==> src/rtl/link_pkg.sv <==
// Shared link-layer constants, types and the CRC-8 step function used by the
// transmitter, receiver and framer.
package link_pkg;

    localparam logic [7:0] PID_DATA  = 8'h3c;
    localparam logic [7:0] PID_READY = 8'ha5;
    localparam logic [7:0] PID_ACK   = 8'hd2;
    localparam logic [7:0] PID_NAK   = 8'h5a;

    localparam logic [7:0] CRC8_POLY = 8'h07;

    localparam int unsigned ACK_TIMEOUT = 256;
    localparam int unsigned MAX_RETRIES = 3;

    localparam logic [1:0] ERR_OK      = 2'b00;
    localparam logic [1:0] ERR_IGNORED = 2'b01;
    localparam logic [1:0] ERR_FAIL    = 2'b10;
    localparam logic [1:0] ERR_NONE    = 2'b11;

    typedef enum logic [1:0] {
        StIdle,
        StCrc,
        StArm,
        StBusy
    } framer_state_e;

    // One MSB-first step of x^8+x^2+x+1, no reflection.
    function automatic logic [7:0] crc8_step(input logic [7:0] crc, input logic bit_in);
        logic fb;
        fb = crc[7] ^ bit_in;
        return {crc[6:0], 1'b0} ^ (fb ? CRC8_POLY : 8'h00);
    endfunction

endpackage

==> src/rtl/crc8_serial.sv <==
// Bit-serial CRC-8 register (poly 0x07, init 0); clear has priority over enable.
module crc8_serial
    import link_pkg::*;
(
    input  logic       clk,
    input  logic       rst,
    input  logic       clr,
    input  logic       en,
    input  logic       bit_in,
    output logic [7:0] crc
);

    always_ff @(posedge clk or posedge rst) begin
        if (rst) begin
            crc <= 8'h00;
        end else if (clr) begin
            crc <= 8'h00;
        end else if (en) begin
            crc <= crc8_step(crc, bit_in);
        end
    end

endmodule

==> src/rtl/tx_framer.sv <==
// Frames 32-bit payload words as {PID_DATA, word, crc8}, hands them to the
// transmitter and tracks per-packet outcome and saturating statistics.
module tx_framer
    import link_pkg::*;
#(
    parameter int unsigned N_PKT          = 48,
    parameter int unsigned N_DATA         = 32,
    parameter int unsigned RESEND_ON_FAIL = 0
) (
    input  logic              clk,
    input  logic              rst,
    input  logic [N_DATA-1:0] in_data,
    input  logic              in_valid,
    output logic              in_ready,
    output logic [N_PKT-1:0]  tx_data,
    output logic              tx_start,
    input  logic              tx_avail,
    input  logic [1:0]        tx_err_code,
    output logic              done,
    output logic              fail,
    output logic [15:0]       sent_count,
    output logic [15:0]       fail_count
);

    localparam int unsigned CNT_W = $clog2(N_DATA);

    framer_state_e     state_q;
    logic [N_DATA-1:0] word_q;
    logic [CNT_W-1:0]  bit_cnt_q;
    logic [7:0]        crc_q;
    logic              crc_clr;
    logic              crc_en;
    logic              crc_bit;
    logic              last_bit;

    always_comb begin
        in_ready = (state_q == StIdle);
        tx_start = (state_q == StArm) && tx_avail;
        done     = (state_q == StBusy) && (tx_err_code == ERR_OK);
        fail     = (state_q == StBusy) && (tx_err_code == ERR_FAIL);
        crc_clr  = in_ready && in_valid;
        crc_en   = (state_q == StCrc);
        crc_bit  = word_q[CNT_W'(N_DATA - 1) - bit_cnt_q];
        last_bit = (bit_cnt_q == CNT_W'(N_DATA - 1));
    end

    crc8_serial u_crc (
        .clk    (clk),
        .rst    (rst),
        .clr    (crc_clr),
        .en     (crc_en),
        .bit_in (crc_bit),
        .crc    (crc_q)
    );

    always_ff @(posedge clk or posedge rst) begin
        if (rst) begin
            state_q    <= StIdle;
            word_q     <= '0;
            bit_cnt_q  <= '0;
            tx_data    <= '0;
            sent_count <= 16'h0000;
            fail_count <= 16'h0000;
        end else begin
            case (state_q)
                StIdle: begin
                    if (in_valid) begin
                        word_q    <= in_data;
                        bit_cnt_q <= '0;
                        state_q   <= StCrc;
                    end
                end
                StCrc: begin
                    bit_cnt_q <= bit_cnt_q + 1'b1;
                    if (last_bit) begin
                        // Fold in the final bit here so tx_data is valid on ARM entry.
                        tx_data <= {PID_DATA, word_q, crc8_step(crc_q, crc_bit)};
                        state_q <= StArm;
                    end
                end
                StArm: begin
                    if (tx_avail) begin
                        state_q <= StBusy;
                    end
                end
                StBusy: begin
                    case (tx_err_code)
                        ERR_OK: begin
                            if (sent_count != 16'hFFFF) begin
                                sent_count <= sent_count + 16'd1;
                            end
                            state_q <= StIdle;
                        end
                        ERR_FAIL: begin
                            if (fail_count != 16'hFFFF) begin
                                fail_count <= fail_count + 16'd1;
                            end
                            state_q <= (RESEND_ON_FAIL != 0) ? StArm : StIdle;
                        end
                        default: state_q <= StBusy;
                    endcase
                end
                default: state_q <= StIdle;
            endcase
        end
    end

endmodule

==> config.mk <==
export PLATFORM = asap7
export DESIGN_NAME = tx_framer
export DESIGN_NICKNAME = d
export VERILOG_FILES = /design/src/rtl/link_pkg.sv /design/src/rtl/crc8_serial.sv /design/src/rtl/tx_framer.sv
export SDC_FILE = /design/constraint.sdc
export NUM_CORES = 1
export LEC_CHECK = 0
export BUFFER_PORTS_ARGS = -buffer_cell BUFx2_ASAP7_75t_R
export CAP_MARGIN = 20
export CORE_ASPECT_RATIO = 1.25
export CORE_MARGIN = 1
export CORE_UTILIZATION = 50
export CORNER = BC
export DETAILED_ROUTE_END_ITERATION = 12
export MAX_ROUTING_LAYER = M5
export PLACE_DENSITY = 0.75
export SLEW_MARGIN = 20
export SYNTH_ARGS = -nofsm -noshare
export SYNTH_HDL_FRONTEND = slang
export SYNTH_HIERARCHICAL = 1
export SYNTH_MINIMUM_KEEP_SIZE = 0
export SYNTH_SLANG_ARGS = --single-unit
==> constraint.sdc <==
# times in ps, capacitances in fF
create_clock -name clk -period 340 [get_ports clk]
set_input_delay 51 -clock clk [delete_from_list [all_inputs] [get_ports clk]]
set_output_delay 51 -clock clk [all_outputs]
set_load 5 [all_outputs]
Word level (Yosys, flattened, before mapping)
Index checks and enable logic that the tools add are counted.

storage, ports and cells
  memory bits (writable) = 0
  memory bits (read-only) = 0
  register bits = 120
  latch bits = 0
  memories = 0
  input port bits = 38

cells by class
  $lt $le $gt $ge = 1
  add/subtract/negate cells = 4
  bitwise gates (word level) = 2
  shift-type cells = 0
  mux-type cells = 12
  div/mod/pow operators = 0
  multipliers = 0
  eq/ne operators = 10
  reductions and logical operators = 15

operators by type and width
  cell                                                                           number
  16-bit by 1-bit adder with 16-bit output (second input constant)               2
  16-bit != test (second input constant)                                         2
  8-bit 2-to-1 mux                                                               2
  5-bit one-hot mux with 2 select lines                                          1
  3-bit AND reduction                                                            3
  2-bit 2-to-1 mux                                                               4
  2-bit one-hot mux with 4 select lines                                          1
  8-bit by 3-bit bitwise XOR with 8-bit output                                   1
  2-bit == test (second input constant)                                          3
  5-bit by 6-bit less-than comparator with 1-bit output (second input constant)  1
  2-bit AND reduction                                                            3
  5-bit by 1-bit adder with 5-bit output (second input constant)                 1
  1-bit binary-select mux with 5-bit select                                      1
  5-bit == test (second input constant)                                          1
  5-bit 2-to-1 mux                                                               1
  5-bit subtractor (first input constant)                                        1
  1-bit logical AND                                                              4
  2-bit zero test                                                                2
  2-bit != test (second input constant)                                          2
  2-bit nonzero test                                                             2
  3-bit 2-to-1 mux                                                               1
  2-bit by 1-bit == test with 1-bit output (second input constant)               1
  2-bit by 1-bit != test with 1-bit output (second input constant)               1
  2-bit OR reduction                                                             1
  other kinds (2)                                                                2

Depth between registers and ports, before layout
Gate-level depths: netlist of run 1.

  depth in word-level cells = 8
  mapped depth = 10

Modules after synthesis
Netlist of run 1, hierarchy kept.

modules (own cells, without submodules)
  module       instances  area each (um^2)  sequential area each (um^2)  cells each
  tx_framer    1          81.458            42.457                       549
  crc8_serial  1          6.269             3.033                        44

Worst setup path before layout of run 1
No wires, ideal clock.

  kind = reg-to-reg
  start point = register bit_cnt_q[0]
  end point = register u_crc.crc[1]
  slack = 80.9 ps
  arrival = 244.3 ps
  library setup time = 14.8 ps
  stages on the path, launching flop included = 11
  path through = DFFASRHQNx1 > BUFx2 > BUFx3 > INVx1 > AO21x1 > AOI221x1 > AO221x1 > AND2x2 > XNOR2x1 > AND4x1 > AO221x2

on the way
  longest elaborated chain between the ends = 8

ends and longest elaborated chain
  element                                       RTL line           source
  from (decl)                                   tx_framer.sv:29    logic [CNT_W-1:0] bit_cnt_q;
  from (signal assigned)                        tx_framer.sv:74    bit_cnt_q <= bit_cnt_q + 1'b1;
  5-bit subtractor                              tx_framer.sv:43    crc_bit = word_q[CNT_W'(N_DATA - 1) - bit_cnt_q];
  1-bit binary-select mux with 5-bit select     tx_framer.sv:43
  1-bit 2-to-1 mux (not written as such)        tx_framer.sv:43
  named net crc_bit                             tx_framer.sv:33    logic crc_bit;
  1-bit bitwise XOR                             link_pkg.sv:30     fb = crc[7] ^ bit_in;
  3-bit 2-to-1 mux                              link_pkg.sv:31     return {crc[6:0], 1'b0} ^ (fb ? CRC8_POLY : 8'h00);
  8-bit by 3-bit bitwise XOR with 8-bit output  link_pkg.sv:31
  8-bit 2-to-1 mux                              crc8_serial.sv:18  end else if (en) begin
  8-bit 2-to-1 mux                              crc8_serial.sv:16  end else if (clr) begin
  to (signal assigned)                          crc8_serial.sv:19  crc <= crc8_step(crc, bit_in);
  to (decl)                                     crc8_serial.sv:10  output logic [7:0] crc

The timed path passes the listed nets, and every way through them passes these cells. The select of a mux whose other input is x is not followed.
A chain may end at the register's enable or synchronous reset.

Final worst setup path of run 1
  start point = register bit_cnt_q[1]
  end point = register tx_data[14]

on the way
  longest elaborated chain between the ends = 2

ends and longest elaborated chain
  element                               RTL line         source
  5-bit == test                         tx_framer.sv:44  last_bit = (bit_cnt_q == CNT_W'(N_DATA - 1));
  2-bit AND reduction (no source line)  n/a
  to (signal assigned)                  tx_framer.sv:77  tx_data <= {PID_DATA, word_q, crc8_step(crc_q, crc_bit)};
  to (decl)                             tx_framer.sv:15  output logic [N_PKT-1:0] tx_data,

Every way passes these cells.

==> flow_summary.json, run 1 <==
{
  "outcome": "finished, final reports clean",
  "seq_area_frac_synth_pct": 51.9,
  "hold_violations": 0,
  "slowest_stage": "DFFASRHQNx1",
  "slew_viol_final": 0,
  "required_ps": 386,
  "cts_tree": "built",
  "drtIter0Drc": 83,
  "m3_usage_pct": 18.7,
  "synth_top_area_share_pct": 51.9,
  "max_clock_freq_mhz": 3710,
  "powerDensity_mw_per_mm2": 22300,
  "syn_to_final_growth_pct": 24.3,
  "dieWidth_um": 13.8,
  "post-route-period-util_pct": 79.2,
  "cts.path.max_buffers": 2,
  "slew-limit-headroom_pct": 51.8,
  "start_util_pct": 51.1,
  "syn_inst": 593,
  "clk_pin_slew_worst_paths_ps": 11,
  "clockRootBuffer": "BUFx4",
  "grt_pass1_vias": 5641,
  "ys_types": 37,
  "layout-drive-gt1-share_pct": 38.1,
  "antenna_left": 0,
  "post_drt_wl_per_cell_um": 1.77,
  "vias_per_cell": 6.28,
  "design_area_um2": 109,
  "dp_hpwl_um": 1260,
  "n_fill_cell": 870,
  "drt_pass1_iterations": 4,
  "synth_ff_type": "DFFASRHQNx1",
  "grt_first_pass_wirelength_um": 2730,
  "path_cells": "OR3x1 > OR2x2 > NOR2x1 > AND2x2 > BUFx6f > OA21x2",
  "ir_drop_uv": 6150,
  "skew_ps": 4.36,
  "cts_setup_buffers": 0,
  "die_h_um": 16.8,
  "yosys_warnings": 33,
  "arrival_ps": 315,
  "path_class": "register to register",
  "pwr-share-comb_pct": 39.7,
  "drt-m2-wl_um": 613,
  "h-tree-depth": 4,
  "ys_seq_elements": 120,
  "cts_made_buffers": 17,
  "cp-start-kind": "register",
  "cap_violations": 0,
  "grt-ovfl-total": 0,
  "finalSetupViolCount": 0,
  "avgSynthCellArea_um2": 0.148,
  "post-route-min-period_ps": 269,
  "place_area_um2": 103,
  "grt.total_usage_pct": 11.9,
  "postSynth.asyncResetShare_pct": 100,
  "grt_use_m2_pct": 19.7,
  "syn_area_um2": 87.7,
  "drt-total-wl_um": 1680,
  "seqPwrFrac_pct": 33.1,
  "num_rows": 54,
  "pwr-share-clk_pct": 27.2,
  "n_antenna_cell": 0,
  "m4_usage_pct": 2.92,
  "fin_nets": 868,
  "drc": 0,
  "clk_latency_ps": 62,
  "grt_max_degree": 61,
  "cts_sinks": 120,
  "finalSetupTns_ps": 0,
  "dieArea_um2": 233,
  "power.internal_mw": 1.57,
  "routed-wl-m4_um": 133,
  "slowest_delay_ps": 67,
  "p_sw_share_pct": 35.4,
  "p_sw_uw": 861,
  "hp-class": "input port to async pin",
  "wl_m3_um": 862,
  "synthTopCellsByArea": "DFFASRHQNx1, OA21x2, NAND2x1",
  "numPortBuffers": 117,
  "leakagePower_nw": 56.2,
  "netlist.top_cell.by_area": "DFFASRHQNx1",
  "hold_ws_ps": 2.84,
  "critPathMaxFanout": 44,
  "place.gp.congestion": 0.634,
  "end_kind": "register",
  "routed-via-count": 5976,
  "worst_pin_slew_ps": 154,
  "rsz0062_at_grt": "false",
  "core_um2": 172,
  "gr-max-usage-layer": "M2",
  "ios": 122
}
-- metrics by stage --
step	utilization (%)	power, mW	instances	setup slack, ps
final	63.5	2.44	951	70.6
after global routing	63.5	2.51	951	69.2
after CTS	63.4	2.44	949	76.3
after detailed placement	60.1	1.78	917	83.3
after global placement	60.1	1.76	917	87.2
after floorplan	-	1.64	714	80.9
-- power by group through the flow --
stage / clock network (mW) / registers (mW) / logic, mW
floorplan: 0 / 0.787 / 0.856
global placement: 0 / 0.810 / 0.950
detailed placement: 0 / 0.813 / 0.964
CTS: 0.668 / 0.805 / 0.966
global route: 0.686 / 0.815 / 1.01
finish: 0.663 / 0.805 / 0.967
-- sequential cells by signal (all words and copies together) (netlist names) --
register,cells
tx_data,41
fail_count,16
state_q,2
bit_cnt_q,5
u_crc/crc,8
sent_count,16
word_q,32
-- cell usage after synthesis (3+ instances only) --
cell         count
OA21x2          74
OR3x1           26
NAND2x1         67
NOR2x1          11
DFFASRHQNx1    120
OR2x2           14
XNOR2x2         24
OAI21x1         15
OA211x2         14
INVx1          106
AO221x1          3
OR4x1            5
AOI221x1         6
AND2x2          23
BUFx2           27
AND4x1           3
AO21x1          27
-- cells in the final DEF, fill, tap and decap left out, types with 4 or more instances in the layout --
cell / instances
AOI221x1: 6
OR3x1: 26
OA21x2: 74
AND2x2: 23
AO21x1: 27
INVx1: 105
NOR2x1: 11
DFFASRHQNx1: 120
OR4x1: 5
OR2x2: 14
TIEHIx1: 120
BUFx3: 7
NAND2x1: 66
OA211x2: 14
BUFx12: 5
BUFx2: 120
BUFx10: 16
XNOR2x2: 24
OAI21x1: 15
TIELOx1: 4
-- cells by family after synthesis --
| group | count (synthesis) | share of synthesized area (%) |
|---|---|---|
| simple gates | 159 | 16.3 |
| compound gates | 147 | 18.7 |
| buf+inv | 137 | 8.03 |
| xor+xnor | 27 | 4.99 |
| other cells | 3 | 0.150 |
| flops | 120 | 51.9 |
-- layout make-up --
| class | instances | area, um2 | share of cell area, % |
|---|---|---|---|
| sequential | 120 | 45.5 | 41.7 |
| multi-input combinational | 333 | 35.1 | 32.2 |
| timing repair buffer | 127 | 9.43 | 8.65 |
| tie | 124 | 5.42 | 4.97 |
| clock buffer | 26 | 5.13 | 4.71 |
| inverter | 107 | 4.71 | 4.32 |
| tap | 108 | 3.15 | 2.89 |
| clock inverter | 6 | 0.569 | 0.522 |
-- layer usage --
layer  vias to the layer above  part of all wire [%]
M1                        2243                     -
M2                        3282                    36
M3                         367                    51
M4                          84                   7.9
M5                           0                   4.5
M6                           0                     0
M7                           -                     0
-- final timing paths --
| kind | from | slack (ps) | to | cells past startpoint |
|---|---|---|---|---|
| setup / recovery | bit_cnt_q[1] | 71 | tx_data[14] | 6 |
| hold / removal | rst | 3 | u_crc/crc[1] | 2 |
| setup reg to reg | bit_cnt_q[1] | 71 | tx_data[14] | 6 |
| hold reg to reg | sent_count[15] | 40 | sent_count[15] | 1 |
| max in group asynchronous | rst | 271 | fail_count[15] | 3 |
| min in group clk | in_data[21] | 3 | word_q[21] | 2 |
-- repair_timing --
item	in CTS	in global routing
gates resized for setup	0	0
hold endpoints to repair	0	2
hold buffers	0	2
-- worst max-delay path: cells and delay by family (launching register included) --
kind	cells	cell delay (ps)
compound gates	1	26
buf+inv	1	27
flops	1	67
simple gates	4	114
No activity file was read; power rests on OpenSTA's default activity.
==> run 2, diff against run 1 <==
==> constraint.sdc (replaced) <==
# times in ps, capacitances in fF
create_clock -name clk -period 263 [get_ports clk]
set_input_delay 39.45 -clock clk [delete_from_list [all_inputs] [get_ports clk]]
set_output_delay 39.45 -clock clk [all_outputs]
set_load 5 [all_outputs]
==> flow_summary.json, run 2 (synthesis gave the netlist of run 1 again) <==
{
  "outcome": "finished, final reports clean",
  "grt_max_degree": 42,
  "cts_made_buffers": 17,
  "finalSetupViolCount": 0,
  "grt-ovfl-total": 0,
  "cap_violations": 0,
  "cts_setup_buffers": 0,
  "cts_sinks": 120,
  "n_fill_cell": 876,
  "drt-m2-wl_um": 594,
  "hold_violations": 0,
  "clk_pin_slew_worst_paths_ps": 10,
  "drc": 0,
  "dieArea_um2": 233,
  "crit_top_cell": "AND2x2",
  "grt.total_usage_pct": 12.2,
  "cts_tree": "built",
  "design_area_um2": 112,
  "m4_usage_pct": 3.08,
  "largest_reg_flops": 41,
  "vias_per_cell": 6.13,
  "drt-total-wl_um": 1710,
  "routed-wl-m4_um": 134,
  "rsz0062_at_grt": "false",
  "antenna_left": 0,
  "grt_use_m2_pct": 19.3,
  "path_class": "register to register",
  "end_kind": "register",
  "mostFrequentLayoutCells": "BUFx2, DFFASRHQNx1, TIEHIx1",
  "core_um2": 172,
  "wl_m3_um": 915,
  "clockRootBuffer": "BUFx4",
  "cp_num_buf_inv": 1,
  "slowest_delay_ps": 45,
  "worst_pin_slew_ps": 95.7,
  "drtIter0Drc": 111,
  "r2r-start": "bit_cnt_q[0]",
  "place.gp.congestion": 0.611,
  "max_clock_freq_mhz": 3990,
  "skew_ps": 3.40,
  "drt_pass1_iterations": 5,
  "place_area_um2": 104,
  "critPathMaxFanout": 28,
  "hp-class": "input port to async pin",
  "r2r_cells": 9,
  "start_util_pct": 51.1,
  "fin_nets": 908,
  "regMostFlops": "tx_data",
  "slew-limit-headroom_pct": 70.1,
  "post-route-min-period_ps": 251,
  "finalSetupTns_ps": 0,
  "cp-start-kind": "register",
  "ios": 122,
  "cts.path.max_buffers": 2,
  "arrival_ps": 296,
  "clk_latency_ps": 61,
  "dieWidth_um": 13.8,
  "num_rows": 54,
  "post_drt_wl_per_cell_um": 1.72,
  "slew_viol_final": 0,
  "n_antenna_cell": 0,
  "die_h_um": 16.8,
  "grt_first_pass_wirelength_um": 2830,
  "layout_commonest_cell": "BUFx2",
  "m3_usage_pct": 20.4,
  "numPortBuffers": 117,
  "path_cells": "BUFx6f > AND2x2 > AO21x1 > AOI221x1 > AO221x1 > AND2x2 > XNOR2x1 > AND4x1 > AO221x2",
  "required_ps": 308,
  "reg.largest.list": "tx_data: 41 flops, word_q: 32 flops",
  "post-route-period-util_pct": 95.3,
  "syn_to_final_growth_pct": 27.8,
  "h-tree-depth": 4,
  "grt_pass1_vias": 6044,
  "layout-drive-gt1-share_pct": 40.9,
  "gr-max-usage-layer": "M3",
  "slowest_stage": "DFFASRHQNx1",
  "ir_drop_uv": 8020,
  "crit_family": "compound AO/OA/AOI/OAI gates",
  "leakagePower_nw": 58.6,
  "ff2ff_setup_slack_ps": 12,
  "reg2reg_to": "u_crc/crc[1]",
  "cts_resized": 0,
  "dp_hpwl_um": 1320,
  "powerDensity_mw_per_mm2": 28100,
  "routed-via-count": 6073
}
run 2: changes by cell type in the layout (fill, tap and decap cells not counted):
cell	before	now
INVx3	0	4
BUFx3	7	13
BUFx2	120	153
INVx4	3	0
BUFx6f	1	4
INVx5	3	0
run 2: final cells by class:
class / instances / area, um2 / area share [%]
clock inverter: 4 / 0.292 / 0.260
sequential: 120 / 45.5 / 40.6
tap: 108 / 3.15 / 2.81
tie: 124 / 5.42 / 4.84
timing repair buffer: 167 / 12.7 / 11.3
inverter: 107 / 4.71 / 4.20
clock buffer: 28 / 5.28 / 4.71
multi-input combinational: 333 / 35.1 / 31.3
run 2: routing by layer:
metal | part of all wire, % | up-vias
M1 | - | 2320
M2 | 35 | 3357
M3 | 54 | 316
M4 | 7.8 | 80
M5 | 3.7 | 0
M6 | 0 | 0
M7 | 0 | -
run 2: timing repair:
action                                  CTS  global route
hold endpoints to repair                 56             0
hold buffers                             33             0
endpoints found under the setup margin    0             0
run 2: where the power goes:
group	leakage (nW)	internal, mW	total [mW]	switching (mW)
Sequential	13.6	0.864	1.03	0.167
Clock	5.13	0.558	0.835	0.278
Combinational	39.8	0.634	1.28	0.649
run 2: metrics by stage:
| stage | hold WS [ps] | utilization (%) | power (mW) | instances | worst slack (ps) |
|---|---|---|---|---|---|
| floorplan | 36.7 | - | 2.13 | 714 | 3.87 |
| global placement | 39.4 | 60.7 | 2.29 | 926 | 26.0 |
| detailed placement | 40.5 | 60.7 | 2.31 | 926 | 22.0 |
| CTS | 1.61 | 65.3 | 3.16 | 991 | 17.5 |
| global route | 0.873 | 65.3 | 3.25 | 991 | 8.71 |
| finish | 2.60 | 65.3 | 3.15 | 991 | 12.3 |
run 2: how the worst max path moves through the flow:
stage,from,end,slack (ps),depth (start not counted)
3_5_place_dp,bit_cnt_q[0],u_crc/crc[1],22,9
6_report,bit_cnt_q[0],u_crc/crc[1],12,9
3_3_place_gp,bit_cnt_q[0],tx_data[2],26,8
2_1_floorplan,bit_cnt_q[0],u_crc/crc[1],4,10
4_1_cts,bit_cnt_q[0],tx_data[2],17,8
5_1_grt,bit_cnt_q[0],u_crc/crc[1],9,9
run 2: worst reg2reg max path, delay by kind of cell (launching register included):
kind	cells	stage delay, ps
xor+xnor	1	18
compound gates	4	76
flops	1	45
simple gates	3	71
buf+inv	1	25
==> run 3, diff against run 2 <==
--- a/config.mk
+++ b/config.mk
@@ -9,11 +9,11 @@
 export CAP_MARGIN = 20
 export CORE_ASPECT_RATIO = 1.25
 export CORE_MARGIN = 1
-export CORE_UTILIZATION = 50
+export CORE_UTILIZATION = 55
 export CORNER = BC
 export DETAILED_ROUTE_END_ITERATION = 12
 export MAX_ROUTING_LAYER = M5
-export PLACE_DENSITY = 0.75
+export PLACE_DENSITY = 0.81
 export SLEW_MARGIN = 20
 export SYNTH_ARGS = -nofsm -noshare
 export SYNTH_HDL_FRONTEND = slang
==> flow_summary.json, run 3 (synthesis gave the netlist of run 1 again) <==
{
  "outcome": "finished, final reports clean",
  "finalNonFillerCells": 989,
  "placed_cells_incl_taps": 922,
  "crit_start": "bit_cnt_q[1]",
  "leakagePower_nw": 58.8,
  "slowest_delay_ps": 67,
  "vias_per_cell": 6.16,
  "r2r-start": "bit_cnt_q[1]",
  "post-route-min-period_ps": 246,
  "dieArea_um2": 214,
  "pwr-share-clk_pct": 27.3,
  "post-route-period-util_pct": 93.4,
  "path_class": "register to register",
  "slew_viol_final": 0,
  "seqPwrFrac_pct": 32.5,
  "crit_top_cell": "BUFx3",
  "hold_ws_ps": 2.36,
  "grt_pass1_vias": 5923,
  "p_sw_mw": 1.10,
  "grt_max_degree": 73,
  "ff2ff_setup_slack_ps": 17,
  "ios": 122,
  "path_cells": "OR3x1 > OR2x2 > NOR2x1 > BUFx3 > NAND2x1 > BUFx3 > OA21x2",
  "cts_made_buffers": 17,
  "layout_commonest_cell": "BUFx2",
  "critPathMaxFanout": 18,
  "start_util_pct": 55.6,
  "slew-limit-headroom_pct": 56.8,
  "routed-via-count": 6096,
  "multi_input_area_um2": 35.1,
  "cts_tree": "built",
  "h-tree-depth": 4,
  "die_h_um": 16.1,
  "grt_first_pass_wirelength_um": 2770,
  "p_sw_share_pct": 34.5,
  "hp-class": "input port to async pin",
  "drt_pass1_iterations": 4,
  "worst_pin_slew_ps": 138,
  "end_kind": "register",
  "largest_reg_flops": 41,
  "reg2reg_to": "tx_data[12]",
  "skew_ps": 4.98,
  "arrival_ps": 290,
  "cts_sinks": 120,
  "drt-total-wl_um": 1690,
  "syn_to_final_growth_pct": 28.0,
  "drt-m2-wl_um": 573,
  "finalSetupViolCount": 0,
  "total_power_mw": 3.19,
  "routed-wl-m4_um": 139,
  "hold_violations": 0,
  "regMostFlops": "tx_data",
  "fin_nets": 910,
  "grt.total_usage_pct": 12.9,
  "grt-ovfl-total": 0,
  "power.internal_mw": 2.09,
  "pwr-share-comb_pct": 40.1,
  "place.gp.congestion": 0.608,
  "required_ps": 308,
  "regArea_um2": 45.5,
  "wl_m3_um": 906,
  "cts.path.max_buffers": 2,
  "drc": 0,
  "crit_end": "tx_data[12]",
  "clk_pin_slew_worst_paths_ps": 10,
  "slowest_stage": "DFFASRHQNx1",
  "core_um2": 158,
  "cts_setup_buffers": 0,
  "clockRootBuffer": "BUFx4",
  "layout-drive-gt1-share_pct": 41.0,
  "antenna_left": 0,
  "r2r_cells": 7,
  "rsz0062_at_grt": "false",
  "max_clock_freq_mhz": 4070,
  "n_fill_cell": 771,
  "cp-start-kind": "register",
  "mostFrequentLayoutCells": "BUFx2, DFFASRHQNx1, TIEHIx1",
  "reg.largest.list": "tx_data: 41 flops, word_q: 32 flops",
  "numPortBuffers": 117,
  "num_rows": 52,
  "clk_latency_ps": 62,
  "n_antenna_cell": 0,
  "dp_hpwl_um": 1260,
  "ir_drop_uv": 14200,
  "drtIter0Drc": 135,
  "finalSetupTns_ps": 0,
  "powerDensity_mw_per_mm2": 28400,
  "dieWidth_um": 13.3,
  "cap_violations": 0,
  "cts_resized": 0,
  "post_drt_wl_per_cell_um": 1.71
}
[run 3: changes by cell type in the layout (fill, tap and decap cells not counted), sizes merged]
cell  previous run  this run
BUF            195       198
INV            111       110
[run 3: worst min path at each step]
stage / startpoint / cells after the start / slack, ps / end
floorplan: rst / 1 / 37 / u_crc/crc[0]
global placement: sent_count[15] / 1 / 39 / sent_count[15]
detailed placement: sent_count[15] / 1 / 40 / sent_count[15]
CTS: rst / 3 / 0.9 / u_crc/crc[5]
global route: in_data[30] / 3 / 0.01 / word_q[30]
finish: rst / 3 / 2 / u_crc/crc[4]
[run 3: routing by layer]
layer  track usage, %  share of wire (%)
M7                  -                  0
M6                  -                  0
M5               3.45                4.1
M4               3.43                8.2
M3               21.2                 54
M2               20.5                 34
[run 3: area by class of cell]
class	count	share of cell area (%)
tie	124	4.83
inverter	107	4.19
tap	104	2.70
multi-input combinational	333	31.3
clock inverter	3	0.208
sequential	120	40.5
timing repair buffer	169	11.3
clock buffer	29	4.99
[run 3: critical path: cells and delay by family (launching register included)]
| kind | cells | cell delay, ps |
|---|---|---|
| buffers and inverters | 2 | 52 |
| AO/OA/AOI/OAI | 1 | 17 |
| AND/OR/NAND/NOR | 4 | 87 |
| flip-flops | 1 | 67 |
[run 3: metrics by stage]
step	instance area, um2	setup slack, ps	util, %
after floorplan	93.0	3.87	-
after global placement	104	27.8	65.9
after detailed placement	104	23.9	65.9
after CTS	112	21.2	71.1
after global routing	112	11.7	71.2
final	112	17.5	71.2
[run 3: what timing repair did]
| action | 4_1_cts | 5_1_grt |
|---|---|---|
| endpoints found under the setup margin | 0 | 0 |
| endpoints found under the hold margin | 40 | 2 |
| hold buffers | 33 | 2 |
[run 3: power groups by stage]
| stage | Combinational (mW) | Clock, mW | Sequential [mW] |
|---|---|---|---|
| final | 1.28 | 0.871 | 1.04 |
| after global placement | 1.24 | 0 | 1.04 |
| after CTS | 1.28 | 0.875 | 1.04 |
| after floorplan | 1.11 | 0 | 1.02 |
| after global routing | 1.33 | 0.901 | 1.05 |
| after detailed placement | 1.26 | 0 | 1.05 |
